$ cat src/rtl/fp_div_iter_if.sv
// Operand/result handshake bundle for fp_div_iter.
// master drives operands and consumes results; slave is the divider.
interface fp_div_iter_if #(
  parameter int EXP_W = 8,
  parameter int MAN_W = 23
);
  localparam int W = 1 + EXP_W + MAN_W;

  logic         in_valid;
  logic         in_ready;
  logic [W-1:0] A;
  logic [W-1:0] B;
  logic         out_valid;
  logic         out_ready;
  logic [W-1:0] result;
  logic [3:0]   flags;

  modport master (
    output in_valid, A, B, out_ready,
    input  in_ready, out_valid, result, flags
  );

  modport slave (
    input  in_valid, A, B, out_ready,
    output in_ready, out_valid, result, flags
  );
endinterface

$ cat src/rtl/fp_div_iter.sv
// Multi-cycle floating-point divider, radix-2 restoring, one quotient bit
// per cycle. Flags = {invalid, div_zero, overflow, underflow}.
// Subnormal operands are read as signed zero; tiny results flush to zero.
// Optional: define FP_DIV_ROUND_NEAREST_EN for round-to-nearest-even;
// without it the quotient is truncated (round toward zero).
module fp_div_iter #(
  parameter int EXP_W = 8,
  parameter int MAN_W = 23,
  parameter int BIAS  = 127
) (
  input  logic         clk,
  input  logic         rst_n,
  input  logic         EN,
  fp_div_iter_if.slave io
);
  localparam int W  = 1 + EXP_W + MAN_W;
  localparam int XW = EXP_W + 2;          // signed working exponent
  localparam int MW = MAN_W + 1;          // mantissa with hidden bit
  localparam int QW = MAN_W + 3;          // quotient: 1 int + MAN_W+2 frac
  localparam int CW = $clog2(QW + 1);

  localparam logic [EXP_W-1:0]    EXP_ONES = '1;
  localparam logic [EXP_W-1:0]    EXP_ZERO = '0;
  localparam logic [MAN_W-1:0]    FRAC_0   = '0;
  localparam logic [MAN_W-2:0]    QNAN_LO  = '0;
  localparam logic signed [XW-1:0] XW_ONE  = XW'(1);
  localparam logic signed [XW-1:0] EXP_OVF = XW'((1 << EXP_W) - 1);
  localparam logic [CW-1:0]       CNT_ONE  = CW'(1);
  localparam logic [W-1:0]        QNAN     = {1'b0, EXP_ONES, 1'b1, QNAN_LO};

  typedef enum logic [2:0] {S_IDLE, S_UNPACK, S_DIVIDE, S_NORM, S_DONE} state_e;

  state_e                state_q, state_d;
  logic [W-1:0]          a_q, a_d, b_q, b_d;
  logic                  sign_q, sign_d;
  logic signed [XW-1:0]  exp_q, exp_d;
  logic [MW-1:0]         mb_q, mb_d;
  logic [MW:0]           rem_q, rem_d;
  logic [QW-1:0]         quo_q, quo_d;
  logic [CW-1:0]         cnt_q, cnt_d;
  logic [W-1:0]          res_q, res_d;
  logic [3:0]            flg_q, flg_d;

  // operand field decode
  logic                  sa, sb;
  logic [EXP_W-1:0]      ea, eb;
  logic [MAN_W-1:0]      fa, fb;
  logic                  a_zero, b_zero, a_inf, b_inf, a_nan, b_nan;

  assign {sa, ea, fa} = a_q;
  assign {sb, eb, fb} = b_q;
  assign a_zero = (ea == EXP_ZERO);
  assign b_zero = (eb == EXP_ZERO);
  assign a_inf  = (ea == EXP_ONES) && (fa == FRAC_0);
  assign b_inf  = (eb == EXP_ONES) && (fb == FRAC_0);
  assign a_nan  = (ea == EXP_ONES) && (fa != FRAC_0);
  assign b_nan  = (eb == EXP_ONES) && (fb != FRAC_0);

  assign io.in_ready  = (state_q == S_IDLE);
  assign io.out_valid = (state_q == S_DONE);
  assign io.result    = res_q;
  assign io.flags     = flg_q;

  // restoring step: trial subtract, keep on non-negative
  logic [MW+1:0] div_diff;
  logic          div_neg;
  assign div_diff = {1'b0, rem_q} - {2'b00, mb_q};
  assign div_neg  = div_diff[MW+1];

  // normalise, round and range-check the finished quotient
  logic [MAN_W-1:0]     norm_frac;
  logic signed [XW-1:0] norm_exp;
  logic                 norm_ovf, norm_unf;
  logic [W-1:0]         norm_res;
`ifdef FP_DIV_ROUND_NEAREST_EN
  logic                 rnd_guard, rnd_sticky, rnd_inc, rnd_carry;
`endif

  always_comb begin
    norm_frac = quo_q[QW-1] ? quo_q[QW-2:2] : quo_q[QW-3:1];
    norm_exp  = quo_q[QW-1] ? exp_q : exp_q - XW_ONE;
`ifdef FP_DIV_ROUND_NEAREST_EN
    rnd_guard  = quo_q[QW-1] ? quo_q[1] : quo_q[0];
    rnd_sticky = (quo_q[QW-1] & quo_q[0]) | (rem_q != '0);
    rnd_inc    = rnd_guard & (rnd_sticky | norm_frac[0]);
    {rnd_carry, norm_frac} = {1'b0, norm_frac} + {{MAN_W{1'b0}}, rnd_inc};
    // carry out means 1.111..+ulp = 10.000..; the wrapped fraction is already
    // the right-shifted value, so only the exponent moves
    if (rnd_carry) norm_exp = norm_exp + XW_ONE;
`endif
    norm_ovf = (norm_exp >= EXP_OVF);
    norm_unf = norm_exp[XW-1] | (norm_exp == '0);
    if (norm_ovf)      norm_res = {sign_q, EXP_ONES, FRAC_0};
    else if (norm_unf) norm_res = {sign_q, EXP_ZERO, FRAC_0};
    else               norm_res = {sign_q, norm_exp[EXP_W-1:0], norm_frac};
  end

  // control FSM next-state and datapath updates
  always_comb begin
    state_d = state_q;
    a_d     = a_q;
    b_d     = b_q;
    sign_d  = sign_q;
    exp_d   = exp_q;
    mb_d    = mb_q;
    rem_d   = rem_q;
    quo_d   = quo_q;
    cnt_d   = cnt_q;
    res_d   = res_q;
    flg_d   = flg_q;
    case (state_q)
      S_IDLE: begin
        if (io.in_valid) begin
          a_d     = io.A;
          b_d     = io.B;
          flg_d   = '0;
          state_d = S_UNPACK;
        end
      end
      S_UNPACK: begin
        sign_d  = sa ^ sb;
        exp_d   = XW'(ea) - XW'(eb) + XW'(BIAS);
        mb_d    = {1'b1, fb};
        rem_d   = {2'b01, fa};
        quo_d   = '0;
        cnt_d   = CW'(QW);
        state_d = S_DIVIDE;
        if (a_nan || b_nan || (a_zero && b_zero) || (a_inf && b_inf)) begin
          res_d    = QNAN;
          flg_d[3] = 1'b1;
          state_d  = S_DONE;
        end else if (b_zero && !a_inf) begin
          res_d    = {sa ^ sb, EXP_ONES, FRAC_0};
          flg_d[2] = 1'b1;
          state_d  = S_DONE;
        end else if (a_inf) begin
          res_d   = {sa ^ sb, EXP_ONES, FRAC_0};
          state_d = S_DONE;
        end else if (a_zero || b_inf) begin
          res_d   = {sa ^ sb, EXP_ZERO, FRAC_0};
          state_d = S_DONE;
        end
      end
      S_DIVIDE: begin
        rem_d = (div_neg ? rem_q : div_diff[MW:0]) << 1;
        quo_d = {quo_q[QW-2:0], ~div_neg};
        cnt_d = cnt_q - CNT_ONE;
        if (cnt_q == CNT_ONE) state_d = S_NORM;
      end
      S_NORM: begin
        res_d   = norm_res;
        flg_d   = {2'b00, norm_ovf, norm_unf};
        state_d = S_DONE;
      end
      S_DONE: begin
        if (io.out_ready) state_d = S_IDLE;
      end
      default: state_d = S_IDLE;
    endcase
  end

  // state registers; EN low freezes everything
  always_ff @(posedge clk or negedge rst_n) begin
    if (!rst_n) begin
      state_q <= S_IDLE;
      a_q     <= '0;
      b_q     <= '0;
      sign_q  <= 1'b0;
      exp_q   <= '0;
      mb_q    <= '0;
      rem_q   <= '0;
      quo_q   <= '0;
      cnt_q   <= '0;
      res_q   <= '0;
      flg_q   <= '0;
    end else if (EN) begin
      state_q <= state_d;
      a_q     <= a_d;
      b_q     <= b_d;
      sign_q  <= sign_d;
      exp_q   <= exp_d;
      mb_q    <= mb_d;
      rem_q   <= rem_d;
      quo_q   <= quo_d;
      cnt_q   <= cnt_d;
      res_q   <= res_d;
      flg_q   <= flg_d;
    end
  end
endmodule

$ cat src/flat_wrapper.sv
// flat-port wrapper written by rule: the top's interface ports become plain ports
module fp_div_iter_flat 
#(
  parameter int EXP_W = 8,
  parameter int MAN_W = 23,
  parameter int BIAS  = 127
)
  (clk, rst_n, EN, io_in_valid, io_A, io_B, io_out_ready, io_in_ready, io_out_valid, io_result, io_flags);
  fp_div_iter_if #(.EXP_W(EXP_W), .MAN_W(MAN_W)) io_i ();
  input  logic clk;
  input  logic rst_n;
  input  logic EN;
  input wire logic [$bits(io_i.in_valid)-1:0] io_in_valid;
  input wire logic [$bits(io_i.A)-1:0] io_A;
  input wire logic [$bits(io_i.B)-1:0] io_B;
  input wire logic [$bits(io_i.out_ready)-1:0] io_out_ready;
  output wire logic [$bits(io_i.in_ready)-1:0] io_in_ready;
  output wire logic [$bits(io_i.out_valid)-1:0] io_out_valid;
  output wire logic [$bits(io_i.result)-1:0] io_result;
  output wire logic [$bits(io_i.flags)-1:0] io_flags;
  assign io_i.in_valid = io_in_valid;
  assign io_i.A = io_A;
  assign io_i.B = io_B;
  assign io_i.out_ready = io_out_ready;
  assign io_in_ready = io_i.in_ready;
  assign io_out_valid = io_i.out_valid;
  assign io_result = io_i.result;
  assign io_flags = io_i.flags;
  fp_div_iter #(.EXP_W(EXP_W), .MAN_W(MAN_W), .BIAS(BIAS)) u_core (.clk(clk), .rst_n(rst_n), .EN(EN), .io(io_i));
endmodule
$ cat config.mk
export PLATFORM = asap7
export DESIGN_NAME = fp_div_iter_flat
export DESIGN_NICKNAME = d
export VERILOG_FILES = /design/src/rtl/fp_div_iter_if.sv /design/src/rtl/fp_div_iter.sv /design/src/flat_wrapper.sv
export SDC_FILE = /design/constraint.sdc
export NUM_CORES = 1
export LEC_CHECK = 0
export ABC_AREA = 0
export BUFFER_PORTS_ARGS = -buffer_cell BUFx2_ASAP7_75t_R
export CAP_MARGIN = 10
export CORE_MARGIN = 0.5
export CORE_UTILIZATION = 60
export CORNER = TC
export CTS_CLUSTER_DIAMETER = 8
export CTS_CLUSTER_SIZE = 40
export DETAILED_ROUTE_END_ITERATION = 10
export PLACE_DENSITY = 0.82
export SYNTH_ARGS = -nofsm -noshare
export SYNTH_HDL_FRONTEND = slang
export SYNTH_SLANG_ARGS = --single-unit
$ cat constraint.sdc
# times in ps, capacitances in fF
create_clock -name clk -period 855 [get_ports clk]
set_clock_uncertainty 20 [all_clocks]
set_input_delay 128.25 -clock clk [delete_from_list [all_inputs] [get_ports clk]]
set_output_delay 128.25 -clock clk [all_outputs]
set_load 5 [all_outputs]
==> results of run 1 <==
metrics by stage:
step                utilization, %  total power (uW)
floorplan                        -              1370
global placement              66.7              1450
detailed placement            66.7              1460
CTS                           68.8              1670
global route                  68.8              1730
finish                        68.8              1670
worst max-delay path by stage:
stage / endpoint / slack (ps) / cells after the start
2_1_floorplan: u_core.io.result[10] / 419 / 10
3_3_place_gp: u_core.io.result[5] / 284 / 9
3_5_place_dp: u_core.io.result[7] / 274 / 9
4_1_cts: u_core.io.result[7] / 267 / 9
5_1_grt: u_core.io.result[7] / 247 / 9
6_report: u_core.io.result[7] / 263 / 9
placed cells by master, fill, tap and decap left out, types with 3 or more instances in the layout:
cell type,instances
DFFASRHQNx1_ASAP7_75t_R,194
TIEHIx1_ASAP7_75t_R,194
AO21x1_ASAP7_75t_R,123
INVx1_ASAP7_75t_R,105
BUFx2_ASAP7_75t_R,105
NOR2x1_ASAP7_75t_R,81
AND2x2_ASAP7_75t_R,78
XNOR2x2_ASAP7_75t_R,65
NAND2x1_ASAP7_75t_R,60
OAI22x1_ASAP7_75t_R,49
OA21x2_ASAP7_75t_R,41
AND3x1_ASAP7_75t_R,37
AOI21x1_ASAP7_75t_R,32
OR3x1_ASAP7_75t_R,21
OA211x2_ASAP7_75t_R,19
AND4x1_ASAP7_75t_R,17
BUFx10_ASAP7_75t_R,17
OAI21x1_ASAP7_75t_R,16
MAJx2_ASAP7_75t_R,16
AOI22x1_ASAP7_75t_R,13
XOR2x2_ASAP7_75t_R,12
AO32x1_ASAP7_75t_R,12
AO221x1_ASAP7_75t_R,11
OR2x2_ASAP7_75t_R,9
AND5x1_ASAP7_75t_R,9
BUFx3_ASAP7_75t_R,6
OR5x1_ASAP7_75t_R,5
OR4x1_ASAP7_75t_R,5
AO22x1_ASAP7_75t_R,5
NOR3x1_ASAP7_75t_R,4
AOI211x1_ASAP7_75t_R,4
XNOR2x1_ASAP7_75t_R,3
FAx1_ASAP7_75t_R,3
INVx5_ASAP7_75t_R,3
CKINVDCx5p33_ASAP7_75t_R,3
kinds of logic (layout without fill, tap and decap cells):
logic type | Yosys count | count (layout) | synth area share (%)
buf+inv | 169 | 252 | 5.69
simple gates | 328 | 328 | 18.0
xor+xnor | 80 | 80 | 7.77
compound gates | 330 | 330 | 22.5
other cells | 1 | 194 | 0.0264
flops | 194 | 194 | 44.4
fa+ha+maj | 19 | 19 | 1.64
flip-flops by register name, summed over array words and instances, names as in the netlist:
name,cells
u_core.mb_q,24
u_core.io.flags,4
u_core.exp_q,10
u_core.a_q,32
u_core.sign_q,1
u_core.rem_q,25
u_core.b_q,32
u_core.io.result,32
u_core.cnt_q,5
u_core.state_q,3
u_core.quo_q,26
routing by layer:
layer	GRT usage, %	wire, um	vias to the layer above
M1	-	-	4165
M2	31.7	1110	6184
M3	25.3	1560	812
M4	2.28	361	80
M5	2.10	53	0
M6	0	0	0
M7	0	0	-
layout make-up:
cell class	instances	area (um2)	share of cell area [%]
clock buffer	19	3.75	2.00
multi-input combinational	757	82.6	44.1
inverter	106	4.65	2.48
clock inverter	13	2.03	1.08
tap	122	3.56	1.90
sequential	194	73.5	39.3
timing repair buffer	114	8.59	4.59
tie	194	8.49	4.53
critical path, delay by kind of cell (launching register included):
kind	cells	cell delay, ps
simple gates	7	329
flops	1	142
xor+xnor	1	38
compound gates	1	31
power breakdown:
| group | leakage (uW) | switching (uW) | internal [uW] | total (uW) |
|---|---|---|---|---|
| Clock | 0.00736 | 109 | 100 | 209 |
| Sequential | 0.0328 | 136 | 387 | 523 |
| Combinational | 0.0834 | 441 | 497 | 938 |
| Total | 0.123 | 686 | 985 | 1670 |
==> flow_summary.rst, run 1 <==
.. list-table::
   :header-rows: 1

   * - Metric
     - Value
   * - Power density relative to cell area
     - 8920 nW/um2
   * - Synth warnings
     - 1
   * - Number of buffers added by the clock tree synthesis step
     - 17
   * - Crit-path most repeated cell
     - AND3x1_ASAP7_75t_R
   * - Worst reg2reg path depth
     - 9
   * - Sequential fraction of the synthesis area
     - 44.4%
   * - Mean instance size in the synthesized netlist
     - 0.148 um2
   * - Critical path startpoint category
     - flop
   * - Min Tclk post-route
     - 592 ps
   * - Final layout net count
     - 1456
   * - Clock tree buffer depth
     - 2
   * - Cell row count
     - 61
   * - Placed inst area
     - 181 um2
   * - Width of the chip
     - 17.6 um
   * - Maximum fanout encountered on the critical timing path
     - 29
   * - FF-to-FF End
     - u_core.io.result[7]
   * - Global Route Usage Sum
     - 12.4%
   * - CP cell instances
     - AND3x1 -> AND3x1 -> AND3x1 -> AND2x2 -> XNOR2x2 -> OR3x1 -> AND3x1 -> NAND2x1 -> OAI22x1
   * - Via density per instance
     - 7.40
   * - Post-Syn Instances
     - 1121
   * - Final critical-path share of the clock period
     - 69.3%
   * - Worst ir drop on vdd
     - 3.29 mV
   * - Library cell with the highest instance count after synthesis
     - DFFASRHQNx1_ASAP7_75t_R
   * - Relative max-transition margin
     - 23.7%
   * - Post-Layout Cell Count
     - 1519
   * - Residual DRC
     - 0
   * - Total of flip-flops plus latches after synthesis
     - 194
   * - Final setup fails
     - 0
   * - Leakage power of the design
     - 0.123 uW
   * - Clock slew at the register clock pins of the worst setup and hold paths
     - 20 ps
   * - Routed wire length per instance
     - 2.03 um
   * - Worst endpoint required time
     - 910 ps
   * - Cells on Worst Hold Path
     - 1
   * - PostCTS Resize Cnt
     - 0
   * - Total of fill cells in the finished design
     - 1407
   * - Clock root buffer
     - BUFx4_ASAP7_75t_R
   * - Cell accounting for the most synthesized area
     - DFFASRHQNx1_ASAP7_75t_R
   * - Fraction of final layout cells with drive strength greater than 1
     - 28.0%
   * - Floorplan die height
     - 17.6 um
   * - Number of buffers inserted by hold repair at cts
     - 0
   * - Crit-path slowest cell
     - DFFASRHQNx1_ASAP7_75t_R
   * - Iteration-0 DRC count of the detailed router
     - 290
   * - Reg2Reg Launch Point
     - u_core.quo_q[25]
   * - Actual slew at the worst max-slew pin
     - 244 ps
   * - Slew Viols, Final
     - 0
   * - Syn Std Cell Area
     - 166 um2
   * - CTS tree
     - built
   * - Number of global-route vias before repair
     - 10000
   * - Number of vias after detailed routing
     - 11200
   * - Status
     - finished clean
   * - Distinct cell type count after synthesis
     - 40
   * - Minimum setup slack after placement
     - 274 ps
   * - Delay of the slowest cell on the worst path
     - 142 ps
   * - Placeable core region
     - 272 um2
   * - End point of the worst hold path
     - u_core.io.result[29]
   * - Most common flop cell mapped by yosys
     - DFFASRHQNx1_ASAP7_75t_R
   * - Largest net degree at the start of global routing
     - 106
   * - Category of the most critical setup path
     - flop to flop
   * - Clock insertion delay at the later pin of the skew report
     - 89 ps
   * - Antenna Cells
     - 0
   * - Unrepaired setup endpoints after global routing
     - no
   * - Number of sinks on the clock net
     - 194
   * - Worst hold slack after final layout
     - 36.2 ps
   * - Highest achievable clock rate
     - 1690 MHz
   * - WL final
     - 3.09 mm
   * - Remaining global-route overflow
     - 0
   * - Area growth, synth to finish
     - 13.0%
   * - Area contributors post-synth
     - DFFASRHQNx1_ASAP7_75t_R (44%), AO21x1_ASAP7_75t_R (6.5%), XNOR2x2_ASAP7_75t_R (6.3%), OAI22x1_ASAP7_75t_R (4.3%), NOR2x1_ASAP7_75t_R (4.3%)
   * - Full die area
     - 310 um2
   * - Hold Crit Class
     - flop to flop
   * - # port buffers
     - 106
   * - Final weighted congestion in routability-driven placement
     - 0.600
   * - Arrival time of data at the critical path endpoint
     - 648 ps
   * - Count of final hold-check violations
     - 0
   * - Number of iterations in the first detailed-routing pass
     - 4
   * - Share of the synthesized area in the top cell type
     - 44.4%
   * - Synth top cells by count
     - DFFASRHQNx1_ASAP7_75t_R (194), AO21x1_ASAP7_75t_R (123), INVx1_ASAP7_75t_R (105)
   * - Reported max-cap violation count
     - 0
   * - Post-route cell area
     - 187 um2
   * - Worst-case register-to-register setup slack
     - 263 ps
   * - Final sum of negative setup slack
     - 0 ps
   * - Number of buffers inserted by post-CTS setup repair
     - 0
   * - Min setup slack post-route
     - 263 ps
   * - Worst Setup End Kind
     - flop
   * - Start point of the critical path
     - u_core.quo_q[25]
   * - Starting Density
     - 60.9%
   * - Launch instance of the worst min-delay path
     - u_core.io.result[29]
   * - Total I/O pin count
     - 107
   * - Number of antenna-violating nets in the routed design
     - 0
   * - DP HPWL
     - 2.25 mm
   * - Async set-or-reset flop fraction in the synthesized netlist
     - 100%
   * - Instance count after placement with tap cells included
     - 1487
   * - Number of levels in the clock H-tree
     - 4
   * - Wire length of the first global-routing pass
     - 4.96 mm
Note: power is estimated with default switching activity, not from simulation.
==> inputs of run 2 (changes only) <==
- CORE_UTILIZATION: 60 -> 55
- PLACE_DENSITY: 0.82 -> 0.79
- clock period: 855 -> 525 ps (I/O delays scaled with it)
==> flow_summary.rst, run 2 (synthesis gave the netlist of run 1 again) <==
.. list-table::
   :header-rows: 1

   * - Metric
     - Value
   * - Final setup fails
     - 0 (unchanged)
   * - CP cell instances
     - INVx1 -> OA211x2 -> AOI211x1 -> AO221x1 -> NAND2x1 -> AO21x1 -> OR2x2 -> AND2x2 -> XNOR2x1 -> AO221x1
   * - Area growth, synth to finish
     - 17.2%
   * - Number of buffers inserted by hold repair at cts
     - 64 (+64)
   * - Status
     - complete, but fails checks
   * - Delay of the slowest cell on the worst path
     - 77 ps (-66 ps)
   * - Min Tclk post-route
     - 482 ps (-110 ps)
   * - Number of global-route vias before repair
     - 10500 (+4.4%)
   * - Worst-case register-to-register setup slack
     - 43 ps (-220 ps)
   * - Fraction of final layout cells with drive strength greater than 1
     - 31.8% (+3.8 points)
   * - Most used cells in the layout excluding fill and tap cells
     - DFFASRHQNx1_ASAP7_75t_R (194), TIEHIx1_ASAP7_75t_R (194), BUFx2_ASAP7_75t_R (170), AO21x1_ASAP7_75t_R (123), INVx1_ASAP7_75t_R (105)
   * - Starting Density
     - 55.5% (-5.4 points)
   * - Final sum of negative setup slack
     - 0 ps (unchanged)
   * - Global Route Usage Sum
     - 11.9% (-0.54 points)
   * - Relative max-transition margin
     - 21.5% (-2.2 points)
   * - Worst Setup End Kind
     - flop
   * - Iteration-0 DRC count of the detailed router
     - 400 (+38%)
   * - Cell row count
     - 64 (+4.9%)
   * - Full die area
     - 337 um2 (+8.6%)
   * - Clock insertion delay at the later pin of the skew report
     - 89 ps (about the same)
   * - FF-to-FF End
     - u_core.rem_q[6]
   * - Number of levels in the clock H-tree
     - 4 (unchanged)
   * - Register Area
     - 73.5 um2 (unchanged)
   * - Leakage power of the design
     - 0.130 uW (+5.6%)
   * - Actual slew at the worst max-slew pin
     - 251 ps (+7.16 ps)
   * - DP HPWL
     - 2.32 mm (+2.7%)
   * - Routed wire length per instance
     - 2.03 um (-0.21%)
   * - Worst reg2reg path depth
     - 10 (+1)
   * - Remaining global-route overflow
     - 0 (unchanged)
   * - Number of vias after detailed routing
     - 11700 (+4.3%)
   * - Slew Viols, Final
     - 0 (unchanged)
   * - Crit-path slowest cell
     - DFFASRHQNx1_ASAP7_75t_R
   * - Maximum fanout encountered on the critical timing path
     - 18 (-38%)
   * - Category of the most critical setup path
     - flop to flop
   * - Via density per instance
     - 7.32 (-1.1%)
   * - Final critical-path share of the clock period
     - 91.9% (+23 points)
   * - Final weighted congestion in routability-driven placement
     - 0.605 (+0.75%)
   * - Number of buffers added by the clock tree synthesis step
     - 17 (unchanged)
   * - Hold Crit Class
     - primary input to asynchronous set/reset pin
   * - Unrepaired setup endpoints after global routing
     - no
   * - Residual DRC
     - 0 (unchanged)
   * - Reg2Reg Launch Point
     - u_core.rem_q[14]
   * - Total area of multi-input combinational cells
     - 82.6 um2 (unchanged)
   * - Count of final hold-check violations
     - 4 (+4)
   * - Total I/O pin count
     - 107 (unchanged)
   * - Violations in the final reports
     - negative hold slack
   * - # port buffers
     - 106 (unchanged)
   * - Final layout net count
     - 1533 (+5.3%)
   * - Antenna Cells
     - 0 (unchanged)
   * - Highest achievable clock rate
     - 2070 MHz (+23%)
   * - Worst ir drop on vdd
     - 4.24 mV (+29%)
   * - WL final
     - 3.25 mm (+5.2%)
   * - Critical path startpoint category
     - flop
   * - Number of buffers inserted by post-CTS setup repair
     - 0 (unchanged)
   * - Number of antenna-violating nets in the routed design
     - 0 (unchanged)
   * - Number of sinks on the clock net
     - 194 (unchanged)
   * - Reported max-cap violation count
     - 0 (unchanged)
   * - CTS tree
     - built
   * - Wire length of the first global-routing pass
     - 5.24 mm (+5.7%)
   * - Total of fill cells in the finished design
     - 1482 (+5.3%)
   * - Crit-path most repeated cell
     - AO221x1_ASAP7_75t_R
   * - Placeable core region
     - 299 um2 (+9.7%)
   * - Arrival time of data at the critical path endpoint
     - 529 ps (-119 ps)
   * - Clock root buffer
     - BUFx4_ASAP7_75t_R
   * - Number of iterations in the first detailed-routing pass
     - 4 (unchanged)
   * - Width of the chip
     - 18.4 um (+4.2%)
   * - Worst hold slack after final layout
     - -4.90 ps (-41.1 ps)
   * - Clock tree buffer depth
     - 2 (unchanged)
   * - Power density relative to cell area
     - 14200 nW/um2 (+59%)
   * - Clock slew at the register clock pins of the worst setup and hold paths
     - 19 ps (-2 ps)
   * - PostCTS Resize Cnt
     - 0 (unchanged)
   * - Largest net degree at the start of global routing
     - 84 (-21%)
   * - Worst endpoint required time
     - 572 ps (-339 ps)
   * - Floorplan die height
     - 18.4 um (+4.2%)
run 2: cell count changes in the layout (fill, tap and decap cells not counted), sizes merged:
| cell | before | now |
|---|---|---|
| INV | 116 | 112 |
| BUF | 133 | 211 |
| CKINVDC | 3 | 6 |
run 2: power by group:
group | switching, uW | total [uW] | internal (uW)
combinational | 732 | 1550 | 823
clock | 180 | 348 | 168
sequential | 220 | 850 | 630
run 2: through the flow:
stage          setup WS, ps  utilization (%)  power, uW  instances  area, um2
2_1_floorplan          89.0                -       2230       1314        174
3_3_place_gp           57.6             61.3       2370       1505        183
3_5_place_dp           51.4             61.3       2390       1505        183
4_1_cts                49.0             65.0       2740       1601        194
5_1_grt                32.7             65.0       2840       1602        194
6_report               42.5             65.0       2750       1602        194
run 2: per-layer routing:
layer  up-vias  GRT usage [%]  routed length (um)
M7           -              0                   0
M6           0              0                   0
M5           0           2.21                  75
M4          83           2.25                 331
M3         796           24.3                1650
M2        6522           29.5                1190
M1        4319              -                   -
run 2: worst max-delay path: cells and delay by family (launching register included):
| kind | cells | cell delay (ps) |
|---|---|---|
| XOR/XNOR | 1 | 21 |
| AO/OA/AOI/OAI | 5 | 188 |
| flip-flops | 1 | 77 |
| buffers and inverters | 1 | 37 |
| AND/OR/NAND/NOR | 3 | 116 |
run 2: worst max-delay path by stage:
stage / start / endpoint / slack (ps) / depth (start not counted)
after floorplan: u_core.exp_q[0] / u_core.io.result[10] / 89 / 10
after detailed placement: u_core.rem_q[14] / u_core.rem_q[6] / 51 / 10
after CTS: u_core.rem_q[14] / u_core.rem_q[7] / 49 / 10
after global routing: u_core.rem_q[14] / u_core.rem_q[7] / 33 / 10
after global placement: u_core.rem_q[14] / u_core.rem_q[11] / 58 / 10
final: u_core.rem_q[14] / u_core.rem_q[6] / 43 / 10
run 2: cell type report:
type	instances	area share, %
clock buffers	20	2.01
clock inverters	12	1.31
inverters	106	2.40
multi-input cells	757	42.6
flip-flops and latches	194	37.9
well taps	128	1.92
tie cells	194	4.37
repair buffers	191	7.53
